==> src/rtl/fib_seq_pkg.sv <==
// Shared types and helpers for the second-order
// additive sequence engine.
package fib_seq_pkg;

  typedef enum logic [1:0] {
    S_IDLE,
    S_RUN,
    S_STREAM,
    S_DONE
  } state_t;

  localparam logic MODE_NTH    = 1'b0;
  localparam logic MODE_STREAM = 1'b1;

  // All-ones value of a w-bit term (w <= 64)
  function automatic logic [63:0] sat_max(input int w);
    return {64{1'b1}} >> (64 - w);
  endfunction

endpackage

==> src/rtl/fibonacci_seq_engine_fib_sat_adder.sv <==
// Term adder: wraps or clamps to all-ones on carry,
// carry always reported.
module fib_sat_adder #(
  parameter int WIDTH    = 16,
  parameter int SATURATE = 0
) (
  input  logic [WIDTH-1:0] a_i,
  input  logic [WIDTH-1:0] b_i,
  output logic [WIDTH-1:0] sum_o,
  output logic             carry_o
);
  import fib_seq_pkg::*;

  localparam logic [WIDTH-1:0] MAX =
    WIDTH'(sat_max(WIDTH));

  logic [WIDTH:0] full;

  assign full    = {1'b0, a_i} + {1'b0, b_i};
  assign carry_o = full[WIDTH];
  assign sum_o   = (SATURATE != 0 && carry_o) ?
                   MAX : full[WIDTH-1:0];

endmodule

==> src/rtl/fibonacci_seq_engine.sv <==
// Second-order additive sequence engine with
// nth-term and back-pressured stream modes.
module fibonacci_seq_engine #(
  parameter int WIDTH    = 16,
  parameter int N_W      = 8,
  parameter int SATURATE = 0
) (
  input  logic             clk,
  input  logic             rst,
  input  logic             start,
  input  logic [N_W-1:0]   n,
  input  logic [WIDTH-1:0] seed0,
  input  logic [WIDTH-1:0] seed1,
  input  logic             stream_en,
  input  logic             abort,
  output logic             busy,
  output logic             done,
  output logic [WIDTH-1:0] result,
  output logic             overflow,
  output logic             out_valid,
  input  logic             out_ready,
  output logic [WIDTH-1:0] out_data,
  output logic [N_W-1:0]   out_idx,
  output logic             out_last
);
  import fib_seq_pkg::*;

  state_t           state_q, state_d;
  logic [WIDTH-1:0] a_q, a_d, b_q, b_d;
  logic             a_ovf_q, a_ovf_d;
  logic             b_ovf_q, b_ovf_d;
  logic [N_W-1:0]   idx_q, idx_d;
  logic [N_W-1:0]   n_q, n_d;
  logic [WIDTH-1:0] result_q, result_d;
  logic             ovf_q, ovf_d;

  logic [WIDTH-1:0] sum;
  logic             carry;
  logic             at_n;

  fib_sat_adder #(
    .WIDTH    (WIDTH),
    .SATURATE (SATURATE)
  ) u_add (
    .a_i     (a_q),
    .b_i     (b_q),
    .sum_o   (sum),
    .carry_o (carry)
  );

  assign at_n = (idx_q == n_q);

  always_comb begin
    state_d  = state_q;
    a_d      = a_q;
    b_d      = b_q;
    a_ovf_d  = a_ovf_q;
    b_ovf_d  = b_ovf_q;
    idx_d    = idx_q;
    n_d      = n_q;
    result_d = result_q;
    ovf_d    = ovf_q;
    unique case (state_q)
      S_IDLE: begin
        if (start) begin
          n_d     = n;
          a_d     = seed0;
          b_d     = seed1;
          a_ovf_d = 1'b0;
          b_ovf_d = 1'b0;
          idx_d   = '0;
          ovf_d   = 1'b0;
          unique case (stream_en)
            MODE_NTH:    state_d = S_RUN;
            MODE_STREAM: state_d = S_STREAM;
          endcase
        end
      end
      S_RUN: begin
        if (abort) begin
          state_d = S_IDLE;
        end else if (at_n) begin
          result_d = a_q;
          ovf_d    = a_ovf_q;
          state_d  = S_DONE;
        end else begin
          a_d     = b_q;
          a_ovf_d = b_ovf_q;
          b_d     = sum;
          b_ovf_d = carry | a_ovf_q | b_ovf_q;
          idx_d   = idx_q + N_W'(1);
        end
      end
      S_STREAM: begin
        if (abort) begin
          state_d = S_IDLE;
        end else if (out_ready) begin
          // Only accepted terms feed the sticky flag
          ovf_d = ovf_q | a_ovf_q;
          if (at_n) begin
            result_d = a_q;
            state_d  = S_DONE;
          end else begin
            a_d     = b_q;
            a_ovf_d = b_ovf_q;
            b_d     = sum;
            b_ovf_d = carry | a_ovf_q | b_ovf_q;
            idx_d   = idx_q + N_W'(1);
          end
        end
      end
      S_DONE: state_d = S_IDLE;
      default: state_d = S_IDLE;
    endcase
  end

  always_ff @(posedge clk or posedge rst) begin
    if (rst) begin
      state_q  <= S_IDLE;
      a_q      <= '0;
      b_q      <= '0;
      a_ovf_q  <= 1'b0;
      b_ovf_q  <= 1'b0;
      idx_q    <= '0;
      n_q      <= '0;
      result_q <= '0;
      ovf_q    <= 1'b0;
    end else begin
      state_q  <= state_d;
      a_q      <= a_d;
      b_q      <= b_d;
      a_ovf_q  <= a_ovf_d;
      b_ovf_q  <= b_ovf_d;
      idx_q    <= idx_d;
      n_q      <= n_d;
      result_q <= result_d;
      ovf_q    <= ovf_d;
    end
  end

  assign busy      = (state_q != S_IDLE);
  assign done      = (state_q == S_DONE);
  assign out_valid = (state_q == S_STREAM);
  assign out_last  = out_valid && at_n;
  assign out_data  = a_q;
  assign out_idx   = idx_q;
  assign result    = result_q;
  assign overflow  = ovf_q;

endmodule
==> config.mk <==
export PLATFORM = ihp-sg13g2
export DESIGN_NAME = fibonacci_seq_engine
export DESIGN_NICKNAME = d
export VERILOG_FILES = /design/src/rtl/fib_seq_pkg.sv /design/src/rtl/fibonacci_seq_engine_fib_sat_adder.sv /design/src/rtl/fibonacci_seq_engine.sv
export SDC_FILE = /design/constraint.sdc
export NUM_CORES = 1
export LEC_CHECK = 0
export BUFFER_PORTS_ARGS = -buffer_cell sg13g2_buf_4
export CAP_MARGIN = 10
export CELL_PAD_IN_SITES_DETAIL_PLACEMENT = 1
export CELL_PAD_IN_SITES_GLOBAL_PLACEMENT = 1
export CORE_MARGIN = 20
export CORE_UTILIZATION = 39
export DETAILED_ROUTE_END_ITERATION = 10
export GPL_ROUTABILITY_DRIVEN = 0
export PLACE_DENSITY = 0.83
export SLEW_MARGIN = 10
export SYNTH_ARGS = -nofsm -noshare
export SYNTH_HDL_FRONTEND = slang
export SYNTH_SLANG_ARGS = --single-unit
==> constraint.sdc <==
create_clock -name clk -period 2.02 [get_ports clk]
set_input_delay 0.202 -clock clk [delete_from_list [all_inputs] [get_ports clk]]
set_output_delay 0.202 -clock clk [all_outputs]
set_load 0.03 [all_outputs]
==> results of run 1 <==
-- worst max-delay path, cell delays in order, from the launching register on --
cell and delay [ns]:
dfrbpq_1 0.24, a22oi_1 0.15, nor4_2 0.24, o21ai_1 0.17, a21oi_2 0.11, o21ai_1 0.07
a221oi_1 0.15, buf_2 0.16, mux2_1 0.13, nand3b_1 0.08, a221oi_1 0.15
-- flip-flops by register name (all words and copies together) (netlist names) --
register and flops:
n_q 8, out_idx 8, b_q 16, overflow 1, out_data 16, b_ovf_q 1, result 16, a_ovf_q 1
state_q 2
-- how the worst min path moves through the flow --
stage | from | to | slack, ns
finish | out_ready | state_q[0] | 0.08
global route | out_ready | state_q[0] | 0.07
CTS | out_ready | state_q[0] | 0.07
detailed placement | result[10] | result[10] | 0.28
global placement | result[10] | result[10] | 0.28
floorplan | a_ovf_q | overflow | 0.27
-- layout make-up --
class                   instances  area, µm²
clock buffers                  17      749.3
clock inverters                11      59.88
fillers                      1330       9429
inverters                      19      107.1
multi-input cells             370       3756
flip-flops and latches         69       3380
repair buffers                137       1657
-- layout by cell type (no fill, tap or decap), types with 6 or more instances in the layout --
master | synthesis | final
buf_16 | 0 | 16
mux2_1 | 23 | 23
a21o_1 | 12 | 12
nor3_1 | 6 | 6
inv_1 | 17 | 28
nand2b_1 | 10 | 10
a21oi_1 | 34 | 34
nor2_1 | 44 | 43
nand3b_1 | 6 | 6
and2_1 | 8 | 8
nand2_1 | 58 | 58
nand3_1 | 16 | 16
xor2_1 | 12 | 12
buf_1 | 18 | 42
nand4_1 | 12 | 12
nor2b_1 | 9 | 9
o21ai_1 | 60 | 60
a22oi_1 | 17 | 17
or2_1 | 8 | 8
dfrbpq_1 | 69 | 69
buf_4 | 11 | 90
xnor2_1 | 18 | 18
-- report_power, final --
part           internal (mW)  switching [mW]  total [mW]
Clock                   1.20           0.508        1.71
Combinational           1.08            1.50        2.57
Sequential              2.45           0.346        2.79
Total                   4.72            2.35        7.07
-- synth_stat cells (9+ instances only) --
cell type / count
nor2_1: 44
buf_1: 18
a21o_1: 12
a21oi_1: 34
buf_4: 11
inv_1: 17
nand2_1: 58
a22oi_1: 17
o21ai_1: 60
nand4_1: 12
nand2b_1: 10
xnor2_1: 18
dfrbpq_1: 69
nor2b_1: 9
nand3_1: 16
buf_2: 13
xor2_1: 12
mux2_1: 23
-- routing by layer --
layer	share of wire	track usage	vias up
Metal5	0.00022	0	-
Metal4	0.026	0	2
Metal1	-	-	2003
Metal2	0.56	0.2011	1793
Metal3	0.41	0.1128	76
-- cells by family (layout without fill, tap and decap cells) --
logic type / after synthesis / count (layout) / share of synthesized area
AOI/OAI and AO/OA: 127 / 127 / 0.1612
xor gates and xnor gates: 30 / 30 / 0.05625
buffers and inverters: 65 / 184 / 0.07875
DFF: 69 / 69 / 0.4366
muxes: 25 / 25 / 0.05906
and+or+nand+nor: 188 / 188 / 0.2081
==> flow_summary.json, run 1 <==
{
  "status": "finished with violations",
  "violations": "fanout limit",
  "wl_metal2_um": 10150,
  "cts_made_buffers": 17,
  "timing_worst_setup_path_type": "register to register",
  "finalNonFillerCells": 623,
  "hold-path-cell-count": 3,
  "synth_largest_area_cell": "dfrbpq_1",
  "period_needed_ns": 1.807,
  "vdd_drop_max_v": 0.01349,
  "reg2reg_from": "out_data[1]",
  "finalNetCount": 660,
  "wl_metal4_um": 478,
  "fmax_mhz": 553.5,
  "cts_tree": "done",
  "wl_per_cell_um": 29.12,
  "metal3_length_um": 7515,
  "taps": 0,
  "place_inst": 595,
  "power_density_nw_per_um2": 728.5,
  "drc_errors": 0,
  "dpl_cell_area_um2": 8894,
  "required_ns": 2.17,
  "cp-startpoint": "out_data[1]",
  "min_period_over_period": 0.8944,
  "grt_pass1_wl_um": 28650,
  "diodes": 0,
  "grt_max_degree": 17,
  "drt-initial-drc-count": 129,
  "r2r.worst_path.cells": 10,
  "fanout_violations": 1,
  "drv_cap": 0,
  "worst_ep_arrival_time_ns": 1.95,
  "place_worst_setup_slack_ns": 0.2550,
  "antenna_found_initial": 0,
  "final_cell_area_um2": 9709,
  "via_per_inst": 6.218,
  "syn_avg_cell_area_um2": 15.36,
  "vias": 3874,
  "synth.area.top_cells": "dfrbpq_1 44%, o21ai_1 7.0%, nand2_1 5.4%",
  "die_w_um": 180.9,
  "synth.net_count": 550,
  "final_max_slew_viol_count": 0,
  "r2r_slack_ns": 0.21,
  "dr.pass1.iters": 4,
  "cts.clk_slew.worst_paths_ns": 0.03,
  "power_mw": 7.073,
  "start_kind": "register",
  "synth_area_um2": 7742,
  "endpoint": "b_q[14]",
  "leakagePower_nw": 595.2,
  "grt_overflow": 0,
  "row_count": 36,
  "tns_ns": 0,
  "cp-end-kind": "register",
  "synth_flop_cell": "dfrbpq_1",
  "clock_path_buffers": 2,
  "ys_warn_count": 1,
  "syn_to_final_growth_pct": 25.40,
  "dieHeight_um": 180.9,
  "cts_setup_buffers": 0,
  "cts.sinks": 69,
  "pin_count": 91,
  "htreeDepth": 4,
  "hold_class": "input pin to register",
  "hold_viol_final": 0,
  "cts_resized": 0,
  "yosysSeqAreaShare": 0.4366,
  "dp_hpwl_um": 14410,
  "layout-drive-gt1-share": 0.1958,
  "tightest_slew_ns": 0.3860,
  "root_buffer": "buf_8",
  "postLayoutCoreUtil": 0.5073,
  "slew-limit-headroom": 0.8460,
  "start_util": 0.4045,
  "grt_pass1_vias": 4125,
  "wirelength_um": 18140,
  "rsz0062_at_grt": "false",
  "port_buffers": 90,
  "die_area_um2": 32720,
  "hold_ws_ns": 0.08435,
  "setup_ws_ns": 0.2132,
  "synthDistinctLibCells": 35,
  "setup_violations": 0,
  "synth-seq-cells": 69,
  "synth_cells": 504,
  "critPathMaxFanout": 7,
  "core_um2": 19140,
  "reg2reg_to": "b_q[14]",
  "ant_nets": 0,
  "fin_skew_ns": 0.006657,
  "yosys.area.top_type_share": 0.4366,
  "ctsHoldBuffers": 0,
  "clk-insertion-delay-late_ns": 0.29,
  "grtUsageTotal": 0.07591
}
Power figures use the tool's default switching activity.
==> run 2, diff against run 1 <==
Settings changed: CORE_UTILIZATION 39 to 40, PLACE_DENSITY 0.83 to 0.84.
==> run 2 against run 1 <==
  * The run still ends with fanout limit unresolved
  * Register-to-register slack barely moved
  * Power rose by 0.38%
  * Design area rose by 0.21%
  * Core utilization rose by 0.81 points
  * Routed wire length rose by 2.3%
  * Sequential share of layout area fell by 0.071 points
  * Cell count rose by 0.64%
==> flow_summary.json, run 2 (same netlist as run 1, synthesis figures left out) <==
{
  "fillers": 1284,
  "port_buffers": 90,
  "wirelength_um": 18570,
  "fanout_violations": 1,
  "fin_skew_ns": 0.01311,
  "antenna_found_initial": 0,
  "via_per_inst": 6.171,
  "metal3_length_um": 7597,
  "postLayoutCoreUtil": 0.5154,
  "taps": 0,
  "ctsHoldBuffers": 0,
  "die_area_um2": 32080,
  "endpoint": "b_q[14]",
  "grt_pass1_wl_um": 28750,
  "row_count": 36,
  "min_period_over_period": 0.8878,
  "vias": 3869,
  "violations": "fanout limit",
  "die_w_um": 179.1,
  "wl_per_cell_um": 29.61,
  "wl_metal2_um": 10290,
  "critPathMaxFanout": 7,
  "wl_metal4_um": 679,
  "reg2reg_from": "out_data[1]",
  "r2r.worst_path.cells": 10,
  "final_cell_area_um2": 9729,
  "grtUsageTotal": 0.07993,
  "mostFrequentLayoutCell": "buf_4",
  "htreeDepth": 4,
  "layout-drive-gt1-share": 0.1882,
  "cts.sinks": 69,
  "drt-initial-drc-count": 151,
  "diodes": 0,
  "setup_violations": 0,
  "syn_to_final_growth_pct": 25.66,
  "r2r_slack_ns": 0.23,
  "hold_ws_ns": 0.09552,
  "root_buffer": "buf_8",
  "grt_overflow": 0,
  "reg2reg_to": "b_q[14]",
  "tightest_slew_ns": 0.3533,
  "core_um2": 18880,
  "worst_ep_arrival_time_ns": 1.94,
  "start_util": 0.4101,
  "vdd_drop_max_v": 0.007370,
  "clk-insertion-delay-late_ns": 0.30,
  "cts_setup_buffers": 0,
  "tns_ns": 0,
  "grt_pass1_vias": 4173,
  "period_needed_ns": 1.793,
  "slew-limit-headroom": 0.8591,
  "dp_hpwl_um": 14760,
  "cts.clk_slew.worst_paths_ns": 0.03,
  "timing_worst_setup_path_type": "register to register",
  "drv_cap": 0,
  "required_ns": 2.17,
  "power_mw": 7.100,
  "clock_path_buffers": 2,
  "hold_viol_final": 0,
  "cts_tree": "done",
  "cp-end-kind": "register",
  "fmax_mhz": 557.6,
  "dr.pass1.iters": 4,
  "final_max_slew_viol_count": 0,
  "cp-startpoint": "out_data[1]",
  "drc_errors": 0,
  "dpl_cell_area_um2": 8920,
  "hold_class": "input pin to register",
  "finalNetCount": 664,
  "leakagePower_nw": 579.1,
  "cts_made_buffers": 17,
  "pin_count": 91,
  "ant_nets": 0,
  "cts_resized": 0,
  "power_density_nw_per_um2": 729.8,
  "rsz0062_at_grt": "false",
  "status": "finished with violations",
  "start_kind": "register",
  "dieHeight_um": 179.1,
  "final_cell_mix": "90 x buf_4, 69 x dfrbpq_1, 60 x o21ai_1, 58 x nand2_1, 49 x buf_1",
  "grt_max_degree": 17
}
## run 2: cell types whose count changed in the layout (fill, tap and decap cells not counted), sizes merged
| cell | change |
|---|---|
| buf | +4 |
## run 2: through the flow
stage,cells,setup WS [ns]
4_1_cts,627,0.2223
6_report,627,0.2266
3_3_place_gp,599,0.3103
5_1_grt,627,0.02071
2_1_floorplan,504,0.3832
3_5_place_dp,599,0.2481
## run 2: final cells by class
cell class / count / area, µm² / share of cell area
sequential: 69 / 3380 / 0.3474
multi-input combinational: 370 / 3752 / 0.3857
timing repair buffer: 141 / 1680 / 0.1727
clock buffer: 17 / 749.3 / 0.07702
clock inverter: 11 / 59.88 / 0.006154
inverter: 19 / 107.1 / 0.01100
## run 2: worst min-delay path by stage
| stage | startpoint | end | slack, ns | depth (start not counted) |
|---|---|---|---|---|
| finish | out_ready | state_q[0] | 0.1 | 3 |
| global route | seed0[2] | out_data[2] | 0.08 | 3 |
| CTS | out_ready | state_q[0] | 0.08 | 3 |
| detailed placement | result[12] | result[12] | 0.28 | 2 |
| global placement | result[6] | result[6] | 0.28 | 2 |
| floorplan | a_ovf_q | overflow | 0.27 | 2 |
## run 2: critical path, stage by stage, from the launching register on
cell and delay, ns:
dfrbpq_1 0.25, a22oi_1 0.14, nor4_2 0.23, o21ai_1 0.16
nand2b_1 0.13, and4_1 0.10, a221oi_1 0.08, buf_1 0.19
mux2_2 0.15, nand3_1 0.08, a221oi_1 0.13
## run 2: routing by layer
layer,GRT usage,part of all wire,vias up
Metal2,0.2153,0.55,1775
Metal1,-,-,2012
Metal3,0.1157,0.41,82
Metal5,0,0,-
Metal4,0.0004288,0.037,0
## run 2: power breakdown
group	internal, mW	switching (mW)	total [mW]
registers	2.45	0.351	2.80
clock network	1.20	0.504	1.70
logic	1.08	1.52	2.60
==> run 3, diff against run 2 <==
Settings changed: CORE_UTILIZATION 40 to 44, PLACE_DENSITY 0.84 to 0.91.
==> run 3 against run 2 <==
  * The flow still finishes with violations (fanout limit)
  * Clock-buffer cell count is the same
  * Design area shrank 3.6%
  * Clock skew shrank 0.0074 ns
  * Global-route usage grew 0.73 points
  * Critical path type unchanged
  * Highest routed layer unchanged
==> flow_summary.json, run 3 (same netlist as run 1, synthesis figures left out) <==
{
  "status": "finished with violations",
  "violations": "fanout limit",
  "critPathMaxFanout": 8,
  "busiest_layer": "Metal2",
  "wirelength_um": 18580,
  "start_kind": "register",
  "start_util": 0.4547,
  "grtUsageTotal": 0.08723,
  "cts_tree": "done",
  "dieHeight_um": 172.7,
  "port_buffers": 90,
  "cp-end-kind": "register",
  "period_needed_ns": 1.792,
  "tns_ns": 0,
  "power_density_nw_per_um2": 684.5,
  "rsz0062_at_grt": "false",
  "leakagePower_nw": 473.3,
  "cts.sinks": 69,
  "timing_worst_setup_path_type": "register to register",
  "place_worst_setup_slack_ns": 0.1583,
  "tightest_slew_ns": 0.3331,
  "required_ns": 2.22,
  "setup_ws_ns": 0.2277,
  "cts_made_buffers": 17,
  "clock_path_buffers": 2,
  "grt_max_degree": 17,
  "antenna_found_initial": 0,
  "fanout_violations": 1,
  "final_cell_area_um2": 9379,
  "mostFrequentLayoutCell": "buf_4",
  "postLayoutCoreUtil": 0.5508,
  "taps": 0,
  "syn_to_final_growth_pct": 21.14,
  "place_inst": 600,
  "root_buffer": "buf_4",
  "hold_class": "input pin to register",
  "row_count": 34,
  "pin_count": 91,
  "hold_viol_final": 0,
  "finalNonFillerCells": 628,
  "fmax_mhz": 557.9,
  "grt_use_metal4": 0.0006180,
  "dpl_cell_area_um2": 8925,
  "drt-initial-drc-count": 217,
  "dr.pass1.iters": 4,
  "core_um2": 17030,
  "dp_hpwl_um": 14580,
  "vdd_drop_max_v": 0.01338,
  "final_cell_mix": "91 x buf_4, 69 x dfrbpq_1, 60 x o21ai_1, 58 x nand2_1, 50 x buf_1",
  "fillers": 1155,
  "cts.clk_slew.worst_paths_ns": 0.04,
  "layout-drive-gt1-share": 0.1879,
  "vias": 3989,
  "diodes": 0,
  "ant_nets": 0,
  "hold_ws_ns": 0.04246,
  "via_per_inst": 6.352,
  "min_period_over_period": 0.8873,
  "slew-limit-headroom": 0.8671,
  "die_w_um": 172.7,
  "power_mw": 6.420,
  "fin_skew_ns": 0.005715,
  "final_max_slew_viol_count": 0,
  "finalNetCount": 665,
  "worst_ep_arrival_time_ns": 1.99,
  "grtUsagemetal2": 0.2362,
  "grt_pass1_wl_um": 29020,
  "die_area_um2": 29810,
  "drc_errors": 0,
  "drv_cap": 0,
  "use_metal3": 0.1249,
  "grt_overflow": 0,
  "ctsHoldBuffers": 0,
  "htreeDepth": 4,
  "wl_per_cell_um": 29.58,
  "grt_pass1_vias": 4194,
  "clk-insertion-delay-late_ns": 0.34,
  "setup_violations": 0
}
[run 3: cell count changes in the layout (fill, tap and decap cells not counted)]
cell,previous run,this run
buf_1,49,50
buf_16,16,0
buf_4,90,91
buf_8,1,16
[run 3: area by class of cell]
cell class                 count  area, µm²  share of cell area
clock inverter                11      59.88            0.006384
inverter                      19      107.1             0.01141
clock buffer                  17      391.9             0.04179
timing repair buffer         142       1687              0.1799
sequential                    69       3380              0.3604
multi-input combinational    370       3752              0.4001
[run 3: timing repair]
item | CTS | global route
setup endpoints to repair | 0 | 1
gates resized for setup | 0 | 1
setup buffers | 0 | 0
[run 3: routing by layer]
metal / vias to the layer above / wire [µm]
Metal1: 2017 / -
Metal2: 1884 / 10420
Metal3: 88 / 7649
Metal4: 0 / 506
Metal5: - / 0
[run 3: where the power goes]
group,switching [mW],internal (mW)
clock,0.414,0.614
combinational,1.51,1.08
sequential,0.360,2.44
[run 3: final timing paths]
path / slack [ns] / cells past startpoint / endpoint / from
min: 0.04 / 3 / state_q[0] / out_ready
min reg2reg: 0.30 / 2 / result[12] / result[12]
max reg2reg: 0.23 / 9 / b_q[9] / out_idx[0]
min in group asynchronous: 0.25 / 2 / out_data[14] / rst
max: 0.23 / 9 / b_q[9] / out_idx[0]
max in group asynchronous: 1.24 / 4 / result[5] / rst
[run 3: critical path, stage by stage (launching register included)]
cell and delay (ns):
dfrbpq_1 0.26, xnor2_1 0.13, nand4_1 0.17, nor2_1 0.20, nor2b_1 0.12, nor2_1 0.18, buf_1 0.21, nor4_1 0.07
a221oi_1 0.18, nand4_1 0.13
